<file path="src/rtl/nest_counter_pkg.sv">
// -----------------------------------------------------------------------------
// nest_counter_pkg
// Shared definitions for the nested loop counter.
//   MAX_DIM          : largest supported number of nested dimensions
//   state_e          : run-control states (IDLE, RUN)
//   ST_IDLE / ST_RUN : the same encodings as plain logic constants, which the
//                      FSM register and the debug port use directly
// -----------------------------------------------------------------------------
package nest_counter_pkg;

  localparam int MAX_DIM = 4;

  typedef enum logic [0:0] {
    IDLE = 1'b0,
    RUN  = 1'b1
  } state_e;

  localparam logic [0:0] ST_IDLE = 1'(IDLE);
  localparam logic [0:0] ST_RUN  = 1'(RUN);

endpackage

</file>
<file path="src/rtl/nest_counter_dim.sv">
// -----------------------------------------------------------------------------
// nest_counter_dim
// One dimension of the nested loop counter: a CW-bit index that steps from 0
// to bound-1 and then wraps back to 0.
// Ports:
//   clk, rst  : clock, asynchronous active-high reset
//   inc       : advance this dimension by one this cycle
//   clr       : synchronous clear to 0 (wins over inc)
//   bound     : trip count of this dimension (only meaningful when nonzero)
//   cnt       : current index
//   at_last   : cnt == bound-1
//   wrap      : inc & at_last, the carry into the next outer dimension
// -----------------------------------------------------------------------------
module nest_counter_dim #(
  parameter int CW = 16
) (
  input  logic          clk,
  input  logic          rst,
  input  logic          inc,
  input  logic          clr,
  input  logic [CW-1:0] bound,
  output logic [CW-1:0] cnt,
  output logic          at_last,
  output logic          wrap
);

  logic [CW-1:0] cnt_q;
  logic [CW-1:0] cnt_d;
  logic [CW-1:0] bound_m1;

  // bound is never 0 while inc can be asserted, so bound-1 never underflows
  // in a way that matters; a bound of 1 keeps at_last high at index 0.
  assign bound_m1 = bound - CW'(1);
  assign at_last  = (cnt_q == bound_m1);
  assign wrap     = inc & at_last;
  assign cnt      = cnt_q;

  always_comb begin
    cnt_d = cnt_q;
    if (clr) begin
      cnt_d = '0;
    end else if (inc) begin
      cnt_d = at_last ? '0 : (cnt_q + CW'(1));
    end
  end

  always_ff @(posedge clk or posedge rst) begin
    if (rst) begin
      cnt_q <= '0;
    end else begin
      cnt_q <= cnt_d;
    end
  end

endmodule

</file>
<file path="src/rtl/nest_counter.sv">
// -----------------------------------------------------------------------------
// nest_counter
// Multi-dimensional loop counter producing nested loop indices, dimension 0
// innermost. A run is started from IDLE with start, which latches the
// per-dimension bounds; each ena while busy advances one iteration; the cycle
// after the final iteration done pulses and the counter is back in IDLE.
//
// Handshake: start is accepted only in IDLE (ignored in RUN); ena is accepted
// only in RUN (ignored in IDLE, including the start cycle); clear is accepted
// in any state and overrides both. done is a single-cycle pulse that may
// coincide with a new start, which is then accepted normally.
//
// Ports:
//   clk, rst   : clock, asynchronous active-high reset
//   start      : begin a run, latching bound (IDLE only)
//   bound      : trip counts, dim d at [d*CW +: CW]; any zero gives an empty run
//   ena        : advance one iteration (RUN only)
//   clear      : synchronous abort to IDLE, no done pulse
//   cnt        : current indices, dim d at [d*CW +: CW]
//   last       : per-dimension "at final index", gated by busy
//   busy       : high while in RUN
//   done       : one-cycle pulse after a run completes
//   dbg_state  : current FSM state (ST_IDLE / ST_RUN)
//
// DIM must lie in 1..MAX_DIM.
// -----------------------------------------------------------------------------
module nest_counter
  import nest_counter_pkg::*;
#(
  parameter int CW  = 16,
  parameter int DIM = 3
) (
  input  logic              clk,
  input  logic              rst,
  input  logic              start,
  input  logic [DIM*CW-1:0] bound,
  input  logic              ena,
  input  logic              clear,
  output logic [DIM*CW-1:0] cnt,
  output logic [DIM-1:0]    last,
  output logic              busy,
  output logic              done,
  output logic [0:0]        dbg_state
);

  logic [0:0]        state_q;
  logic [0:0]        state_d;
  logic              busy_q;
  logic              busy_d;
  logic              done_q;
  logic              done_d;
  logic [DIM*CW-1:0] bound_q;
  logic [DIM*CW-1:0] bound_d;

  logic [DIM-1:0]    at_last;
  logic              any_zero;
  logic              all_last;
  logic              step;
  logic              final_step;

  // ---------------------------------------------------------------------------
  // Iteration control
  // ---------------------------------------------------------------------------
  // One iteration is consumed on every ena while running, unless clear aborts.
  assign step     = (state_q == ST_RUN) & ena & ~clear;
  assign all_last = &at_last;

  // Empty-run detect on the incoming bounds.
  always_comb begin
    any_zero = 1'b0;
    for (int d = 0; d < DIM; d++) begin
      if (bound[d*CW +: CW] == '0) begin
        any_zero = 1'b1;
      end
    end
  end

  // ---------------------------------------------------------------------------
  // Dimension chain: each dimension is advanced by the carry of the one inside
  // it, so the whole tuple updates in the same cycle. Per-iteration scalars
  // keep the carry chain free of vector-level combinational loops.
  // ---------------------------------------------------------------------------
  for (genvar d = 0; d < DIM; d++) begin : g_dim
    logic          inc_l;
    logic          wrap_l;
    logic          at_last_l;
    logic [CW-1:0] cnt_l;

    if (d == 0) begin : g_first
      assign inc_l = step;
    end else begin : g_rest
      assign inc_l = g_dim[d-1].wrap_l;
    end

    nest_counter_dim #(
      .CW (CW)
    ) u_dim (
      .clk     (clk),
      .rst     (rst),
      .inc     (inc_l),
      .clr     (clear),
      .bound   (bound_q[d*CW +: CW]),
      .cnt     (cnt_l),
      .at_last (at_last_l),
      .wrap    (wrap_l)
    );

    assign at_last[d]       = at_last_l;
    assign cnt[d*CW +: CW]  = cnt_l;
  end

  // The carry out of the outermost dimension already implies every at_last
  // bit; the explicit AND states the full-tuple condition directly.
  assign final_step = g_dim[DIM-1].wrap_l & all_last;

  // ---------------------------------------------------------------------------
  // Run-control FSM
  // ---------------------------------------------------------------------------
  always_comb begin
    state_d = state_q;
    bound_d = bound_q;
    done_d  = 1'b0;
    if (clear) begin
      state_d = ST_IDLE;
    end else begin
      case (state_q)
        ST_IDLE: begin
          if (start) begin
            bound_d = bound;
            if (any_zero) begin
              done_d = 1'b1;
            end else begin
              state_d = ST_RUN;
            end
          end
        end
        ST_RUN: begin
          // The counters wrap to 0 on their own at the final step.
          if (final_step) begin
            state_d = ST_IDLE;
            done_d  = 1'b1;
          end
        end
        default: begin
          state_d = ST_IDLE;
        end
      endcase
    end
    busy_d = (state_d == ST_RUN);
  end

  always_ff @(posedge clk or posedge rst) begin
    if (rst) begin
      state_q <= ST_IDLE;
      busy_q  <= 1'b0;
      done_q  <= 1'b0;
      bound_q <= '0;
    end else begin
      state_q <= state_d;
      busy_q  <= busy_d;
      done_q  <= done_d;
      bound_q <= bound_d;
    end
  end

  assign busy      = busy_q;
  assign done      = done_q;
  assign last      = busy_q ? at_last : '0;
  assign dbg_state = state_q;

endmodule
</file>
<file path="config.mk">
export PLATFORM = ihp-sg13g2
export DESIGN_NAME = nest_counter
export DESIGN_NICKNAME = d
export VERILOG_FILES = /design/src/rtl/nest_counter_pkg.sv /design/src/rtl/nest_counter_dim.sv /design/src/rtl/nest_counter.sv
export SDC_FILE = /design/constraint.sdc
export NUM_CORES = 1
export LEC_CHECK = 0
export BUFFER_PORTS_ARGS = -buffer_cell sg13g2_buf_2
export CORE_ASPECT_RATIO = 1.2
export CORE_MARGIN = 22
export CORE_UTILIZATION = 30
export DETAILED_ROUTE_END_ITERATION = 10
export GPL_ROUTABILITY_DRIVEN = 0
export HOLD_SLACK_MARGIN = 0.03
export SKIP_CTS_REPAIR_TIMING = 1
export SLEW_MARGIN = 20
export SYNTH_ARGS = -nofsm -noshare
export SYNTH_HDL_FRONTEND = slang
export SYNTH_HIERARCHICAL = 1
export SYNTH_SLANG_ARGS = --single-unit
</file>
<file path="constraint.sdc">
create_clock -name clk -period 6 [get_ports clk]
set_clock_uncertainty 0.15 [all_clocks]
set_input_delay 0.3 -clock clk [delete_from_list [all_inputs] [get_ports clk]]
set_output_delay 0.3 -clock clk [all_outputs]
set_load 0.1 [all_outputs]
</file>
== Word level (Yosys, flattened, before mapping) ==
Cells that the tools add are included.
Operators by class
  equality and inequality tests: 3
  bitwise gates (word level): 8
  multiplexer cells: 23
  reductions and logical operators: 8
  add/sub/neg operators: 6
Operator list (count)
  two-way mux 16 bit: 9
  adder 16 x 1 -> 16 bit (second input constant): 3
  == test 16 bit: 3
  logical NOT 16 bit: 3
  subtractor 16 x 1 -> 16 bit (second input constant): 3
  two-way mux 1 bit: 11
  AND 1 bit: 6
  AND reduction 3 bit: 2
  nonzero test 2 bit: 3
  one-hot mux 1 bit (2 select lines): 2
  two-way mux 3 bit: 1
  NOT 1 bit: 2
Storage, ports and cells
  output and inout port bits: 54
  input port bits: 53
  register bits after elaboration: 98
  word-level logic and storage cells: 54

== Logic depth before layout (Yosys ltp) ==
Gate-level depths: netlist of the first run.
  depth after elaboration: 9
  mapped depth: 16
  mapped depth without buffers: 16

== Hierarchy ==
Netlist of the first run, hierarchy kept.
Modules (own cells, without submodules)
  nest_counter_dim: sequential area each 783.8 sq um, instances 3, cells each 149, area an instance 2231.7 sq um
  nest_counter: sequential area each 2449.4 sq um, instances 1, cells each 136, area an instance 3837.5 sq um

== Least setup slack after synthesis of the first run ==
Ideal clock, no wire load.
  kind: register -> register
  start point: register g_dim[0].u_dim.cnt_q[3]
  end point: register g_dim[2].u_dim.cnt_q[15]
  stages on the path, launching flop included: 17
  path buffers: 0
  arrival: 3000 ps
  required time: 5726 ps
  setup slack: 2726 ps
  cells stage by stage: dfrbpq_1 -> xor2_1 -> mux2_1 -> nand3b_1 -> a221oi_1 -> nand4_1 -> nor4_2 -> and2_1 -> and2_1 -> nor2_1 -> nor4_1 -> nand4_1 -> or2_1 -> nor2_1 -> nand4_1 -> xor2_1 -> nor2_1
On the way
  cells in the longest elaborated chain, start to end: 4
RTL lines
  start: declaration: RTL line nest_counter_dim.sv:27  | logic [CW-1:0] cnt_q;
  start signal: assignment: RTL line nest_counter_dim.sv:51  | cnt_q <= cnt_d;
  == test 16 bit: RTL line nest_counter_dim.sv:34  | assign at_last = (cnt_q == bound_m1);
  net g_dim[0].at_last_l: RTL line nest_counter.sv:86  | logic at_last_l;
  AND 1 bit: RTL line nest_counter_dim.sv:35  | assign wrap = inc & at_last;
  net g_dim[0].wrap_l: RTL line nest_counter.sv:85  | logic wrap_l;
  AND 1 bit: RTL line nest_counter_dim.sv:35
  net g_dim[1].wrap_l: RTL line nest_counter.sv:85
  nonzero test 2 bit (no line)
  end signal: assignment: RTL line nest_counter_dim.sv:51
  end: declaration: RTL line nest_counter_dim.sv:27
The timed path passes the listed nets, and every way through them passes these cells.
A chain may end at the register's enable or synchronous reset.

== Worst setup path after layout of the first run ==
  start point: register bound_q[1]
  end point: register g_dim[2].u_dim.cnt_q[15]
On the way
  cells in the longest elaborated chain, start to end: 5
RTL lines
  start: declaration: RTL line nest_counter.sv:52  | logic [DIM*CW-1:0] bound_q;
  start signal: assignment: RTL line nest_counter.sv:162  | bound_q <= bound_d;
  subtractor 16 x 1 -> 16 bit: RTL line nest_counter_dim.sv:33  | assign bound_m1 = bound - CW'(1);
  == test 16 bit: RTL line nest_counter_dim.sv:34
  net g_dim[0].at_last_l: RTL line nest_counter.sv:86
  AND 1 bit: RTL line nest_counter_dim.sv:35
  net g_dim[0].wrap_l: RTL line nest_counter.sv:85
  AND 1 bit: RTL line nest_counter_dim.sv:35
  net g_dim[1].wrap_l: RTL line nest_counter.sv:85
  nonzero test 2 bit (no line)
The timed path passes the listed nets, and every way through them passes these cells.

==> metrics.csv, run 1 <==
metric;value;unit
outcome;finished, violations left;
failing checks;fanout limit;
DRC Markers;0;
n_diodes;0;
Skew-Pair Late Insertion Delay;300;ps
WHS;52.9;ps
CP Max Fanout;8;
routed wl Metal4;931;µm
placed instance count;714;
# clock sinks;98;
CTS Buf Count;17;
tapcell count;0;
max cap viols;0;
final hold vios;0;
Worst Setup SP;bound_q[1];
CTS root buffer;buf_8;
via count;4797;
global route overflow;0;
vias in the first global route;4648;
routed length on Metal3;9320;µm
initial DRC count;233;
# setup viols final;0;
Worst slew margin;83.0;%
Worst R2R Start;bound_q[1];
Hold Crit Class;primary input to flip-flop;
Filler cells;2195;
register area share after synthesis;45.6;%
Die Ht;249;µm
Syn Inst Count;583;
DR vias/cell;6.21;
fmax;290;MHz
syn_nets;636;
Hold Crit Depth;2;
drt pass-1 iters;4;
Port Buf Inserts;106;
Final nets;814;
largest net degree at the start of global routing;17;
global-route wire length before repair;34000;µm
std cell rows;54;
Synth Area per Inst;18.1;µm²
Least-Margin Pin Slew;426;ps
count leader, synth;dfrbpq_1;
CORE AREA;34900;µm²
crit start category;flip-flop;
DPL Wire Length;18500;µm
synthesized area;10500;µm²
hold path endpoint;bound_q[12];
htree depth;4;
share of layout cells above drive strength 1;20.1;%
worst-case reg-to-reg path depth;16;
final wirelength;23300;µm
Routed Antenna Nets;0;
Distinct cells, synth;33;
max-fanout violation count;1;
R2R setup slack;2550;ps
routed len/inst;30.2;µm
Tot GR Track Use;5.79;%
synth-to-layout area growth;21.2;%
die area;53600;µm²
Power Dens Cells;147;nW/µm²
unrepaired setup endpoints after global routing;no;
largest cells by area after synthesis;dfrbpq_1 46%, mux2_1 8.8%, xnor2_1 6.2%;
Max VDD drop;0.00148;V
# IOs;107;
Horiz. Die Dim;215;µm
setup TNS;0;ps
CP Capture Type;flip-flop;
Synth area leader;dfrbpq_1;
crit path DAT;3470;ps
Leakage;1.46;µW
CTS tree;built;
Critical R2R Capture;g_dim[2].u_dim/cnt[15];
Metal2 WL;13100;µm
Ys Warns;6;
Tcrit/Tclk final;57.5;%
top-area cell type share of the netlist area;45.6;%
min cycle time layout;3450;ps
synth cell count leaders;98 x dfrbpq_1, 68 x nor2_1, 51 x mux2_1, 45 x xnor2_1, 39 x xor2_1;
initial cell density of the core;30.2;%
initial antenna violation count;0;
worst setup slack after layout;2550;ps
critical path required time;6020;ps
clock buffer depth;2;
prevailing post-synth register cell;dfrbpq_1;
Setup WS pre-CTS;2610;ps
hold_sp;bound[12];
Clk pin slew, worst setup/hold paths;30;ps
Non-Filler Instances;773;
fin. max-slew vios;0;
Yosys reg bits;98;
Crit Path Class;flip-flop to flip-flop;
critical path, stage by stage (launching register included):
cell and delay, ps:
dfrbpq_1 240, nor4_2 210, nand3_1 300, nor4_2 190, nand4_1 170, and3_1 120, nor4_2 280, and2_1 170
and2_1 90, nor2_1 50, nor4_1 350, nand4_1 240, or2_1 170, nor2_1 170, nand4_1 190, xor2_1 140
nor2_1 70
cell families after synthesis:
| family | after synthesis | share of synthesized area [%] |
|---|---|---|
| flops | 98 | 45.6 |
| simple gates | 266 | 24.3 |
| mux | 60 | 10.5 |
| compound gates | 41 | 4.29 |
| buf+inv | 34 | 3.74 |
| xor+xnor | 84 | 11.6 |
flip-flops by register name, indices dropped and copies added (netlist names):
name,cells
busy,1
done,1
g_dim.u_dim/cnt,48
bound_q,48
layer usage:
| metal | share of wire [%] | global-route usage (%) |
|---|---|---|
| Metal2 | 56 | 15.4 |
| Metal3 | 40 | 8.46 |
| Metal4 | 4.0 | 0.125 |
| Metal5 | 0 | 0 |
power by group:
group	switching [µW]	internal [µW]
clock	204	406
sequential	58.8	967
combinational	105	133
area by class of cell:
class / count / area, µm² / share of cell area, %
inverter: 24 / 131 / 1.02
clock buffer: 17 / 749 / 5.87
clock inverter: 14 / 76.2 / 0.597
sequential: 98 / 4800 / 37.6
multi-input combinational: 451 / 5340 / 41.8
timing repair buffer: 169 / 1670 / 13.1
through the flow:
stage / total power (µW) / area [µm²] / util (%)
after detailed placement: 1260 / 11500 / 32.9
after global routing: 1950 / 12800 / 36.6
after CTS: 1880 / 12300 / 35.3
after global placement: 1260 / 11500 / 32.9
final: 1880 / 12800 / 36.6
after floorplan: 1200 / 10500 / -
how the worst max path moves through the flow:
| stage | endpoint | cells past startpoint |
|---|---|---|
| CTS | g_dim[2].u_dim/cnt[15] | 16 |
| floorplan | g_dim[2].u_dim/cnt[15] | 16 |
| global placement | g_dim[1].u_dim/cnt[15] | 16 |
| finish | g_dim[2].u_dim/cnt[15] | 16 |
| global route | g_dim[2].u_dim/cnt[15] | 16 |
| detailed placement | g_dim[2].u_dim/cnt[15] | 16 |
placed cells by master, fill, tap and decap left out, drive strengths merged:
cell,count
nand4,29
nand2,18
inv,38
and2,12
a22oi,3
nor3,12
buf,158
dlygate4sd3,28
xor2,39
nand2b,19
a221oi,6
or2,18
mux2,60
a21oi,10
or3,3
nand3b,6
a21o,10
dfrbpq,98
nand3,25
o21ai,12
or4,6
xnor2,45
and3,3
nor2b,17
nor2,68
nor4,30
Note: power is estimated with default switching activity, not from simulation.
==> run 2, diff against run 1 <==
==> constraint.sdc (replaced) <==
create_clock -name clk -period 3.1 [get_ports clk]
set_clock_uncertainty 0.15 [all_clocks]
set_input_delay 0.155 -clock clk [delete_from_list [all_inputs] [get_ports clk]]
set_output_delay 0.155 -clock clk [all_outputs]
set_load 0.1 [all_outputs]
==> metrics.csv, run 2 (synthesized netlist as in run 1, its figures left out) <==
metric;value;unit;change
tapcell count;0;;unchanged
Max VDD drop;0.00416;V;+180%
Setup WS pre-CTS;89.9;ps;-2520 ps
CP max stage cell;nand3_1;;
share of layout cells above drive strength 1;20.6;%;+0.54 points
max cap viols;0;;unchanged
Tot GR Track Use;5.86;%;+0.068 points
hold_sp;bound_q[31];;
internal power;2940;µW;+95%
Routed Antenna Nets;0;;unchanged
critical path required time;3130;ps;-2890 ps
CTS Buf Count;17;;unchanged
Worst R2R Start;bound_q[0];;
setup TNS;0;ps;unchanged
Horiz. Die Dim;215;µm;unchanged
initial DRC count;265;;+14%
# IOs;107;;unchanged
DR vias/cell;6.15;;-0.95%
CP Max Fanout;8;;unchanged
global-route wire length before repair;34700;µm;+2.0%
Sw Share;19.9;%;+0.25 points
Hold Crit Class;flip-flop to flip-flop;;
final hold vios;0;;unchanged
Sw Pwr;728;µW;+98%
CORE AREA;34900;µm²;unchanged
Skew-Pair Late Insertion Delay;310;ps;about the same
Worst Setup SP;bound_q[0];;
Die Ht;249;µm;unchanged
drt pass-1 iters;4;;unchanged
# setup viols final;0;;unchanged
crit path DAT;2870;ps;-600 ps
max-fanout violation count;1;;unchanged
worst setup slack after layout;260;ps;-2290 ps
crit start category;flip-flop;;
final wirelength;24100;µm;+3.5%
Clk pin slew, worst setup/hold paths;30;ps;about the same
DRC Markers;0;;unchanged
htree depth;4;;unchanged
clock buffer depth;2;;unchanged
R2R setup slack;260;ps;-2290 ps
die area;53600;µm²;unchanged
failing checks;fanout limit;;
Largest stage delay, worst path;260;ps;-90 ps
fin. max-slew vios;0;;unchanged
routed length on Metal3;9480;µm;+1.7%
CP Capture Type;flip-flop;;
Final nets;851;;+4.5%
std cell rows;54;;unchanged
synth-to-layout area growth;26.2;%;
Tcrit/Tclk final;91.6;%;+34 points
Worst slew margin;83.5;%;+0.53 points
CP Cell Sequence;nor4_2 > nand3_1 > buf_1 > nor2_1 > xnor2_1 > nand4_1 > nor4_2 > and2_1 > buf_1 > nor2_1 > nor4_2 > nand4_1 > or2_1 > nor2_2 > nand4_1 > xor2_1 > nor2_1;;
initial cell density of the core;30.2;%;unchanged
vias in the first global route;4803;;+3.3%
min cycle time layout;2840;ps;-608 ps
Leakage;1.43;µW;-2.0%
Power Dens Cells;276;nW/µm²;+88%
global route overflow;0;;unchanged
Least-Margin Pin Slew;413;ps;-13.4 ps
n_diodes;0;;unchanged
initial antenna violation count;0;;unchanged
largest net degree at the start of global routing;17;;unchanged
sequential share of power;54.3;%;-0.4 points
most common cell after layout, fill and taps aside;buf_2;;
Metal2 WL;13800;µm;+5.7%
Port Buf Inserts;106;;unchanged
# clock sinks;98;;unchanged
CTS tree;built;;
Top Metal Used;Metal4;;
routed len/inst;29.7;µm;-1.4%
Logic pwr share;13.1;%;+0.4 points
fmax;352;MHz;+21%
via count;4985;;+3.9%
clock share of power;32.6;%;about the same
Crit Path Class;flip-flop to flip-flop;;
unrepaired setup endpoints after global routing;no;;
CTS root buffer;buf_8;;
DPL Wire Length;18800;µm;+1.6%
most frequent cells in the layout;107 x buf_2, 91 x dfrbpq_1, 66 x nor2_1, 51 x mux2_1, 51 x dlygate4sd3_1;;
outcome;finished, violations left;;
routed wl Metal4;837;µm;-10%
==> run 2: cell count changes in the layout (fill, tap and decap cells not counted) <==
cell           delta
dlygate4sd3_1    +23
buf_1            +14
dfrbpq_1          -7
dfrbpq_2          +7
nor2_1            -2
nor2_2            +2
nor4_1            -2
nor4_2            +2
buf_2             +1
==> run 2: final timing paths <==
| check | endpoint | depth (start not counted) |
|---|---|---|
| min in group asynchronous | g_dim[2].u_dim/cnt[2] | 3 |
| hold reg to reg | bound_q[31] | 1 |
| hold / removal | bound_q[31] | 1 |
| max in group asynchronous | bound_q[38] | 6 |
| setup reg to reg | g_dim[1].u_dim/cnt[15] | 17 |
| setup / recovery | g_dim[1].u_dim/cnt[15] | 17 |
==> run 2: power groups by stage <==
| stage | sequential (µW) | clock [µW] | combinational (µW) |
|---|---|---|---|
| final | 1990 | 1200 | 482 |
| after floorplan | 1990 | 0 | 339 |
| after global placement | 2000 | 0 | 431 |
| after global routing | 2010 | 1270 | 525 |
| after CTS | 1990 | 1220 | 438 |
| after detailed placement | 2010 | 0 | 435 |
==> run 2: routing by layer <==
metal   vias to the layer above  track usage [%]
Metal5                        -                0
Metal1                     2579                -
Metal2                     2291             16.0
Metal4                        0           0.0832
Metal3                      115             8.23
==> run 2: cell type report <==
cell class,count,area (µm²)
fill,2194,21600
multi-input combinational,451,5370
inverter,24,131
clock inverter,14,76.2
timing repair buffer,206,2150
clock buffer,18,757
sequential,98,4810
==> run 2: worst max-delay path, delay by kind of cell (launching register included) <==
kind	cells	cell delay, ps
AND/OR/NAND/NOR	13	1820
buffers and inverters	2	280
flip-flops	1	240
XOR/XNOR	2	240
==> run 2: stage by stage <==
| stage | util (%) | area, µm² | instances | power (µW) | hold WS [ps] |
|---|---|---|---|---|---|
| floorplan | - | 10500 | 583 | 2330 | 57.7 |
| global placement | 33.1 | 11500 | 720 | 2430 | 169 |
| detailed placement | 33.1 | 11500 | 720 | 2440 | 171 |
| CTS | 35.5 | 12400 | 752 | 3650 | -128 |
| global route | 38.1 | 13300 | 811 | 3800 | 185 |
| finish | 38.1 | 13300 | 811 | 3670 | 175 |
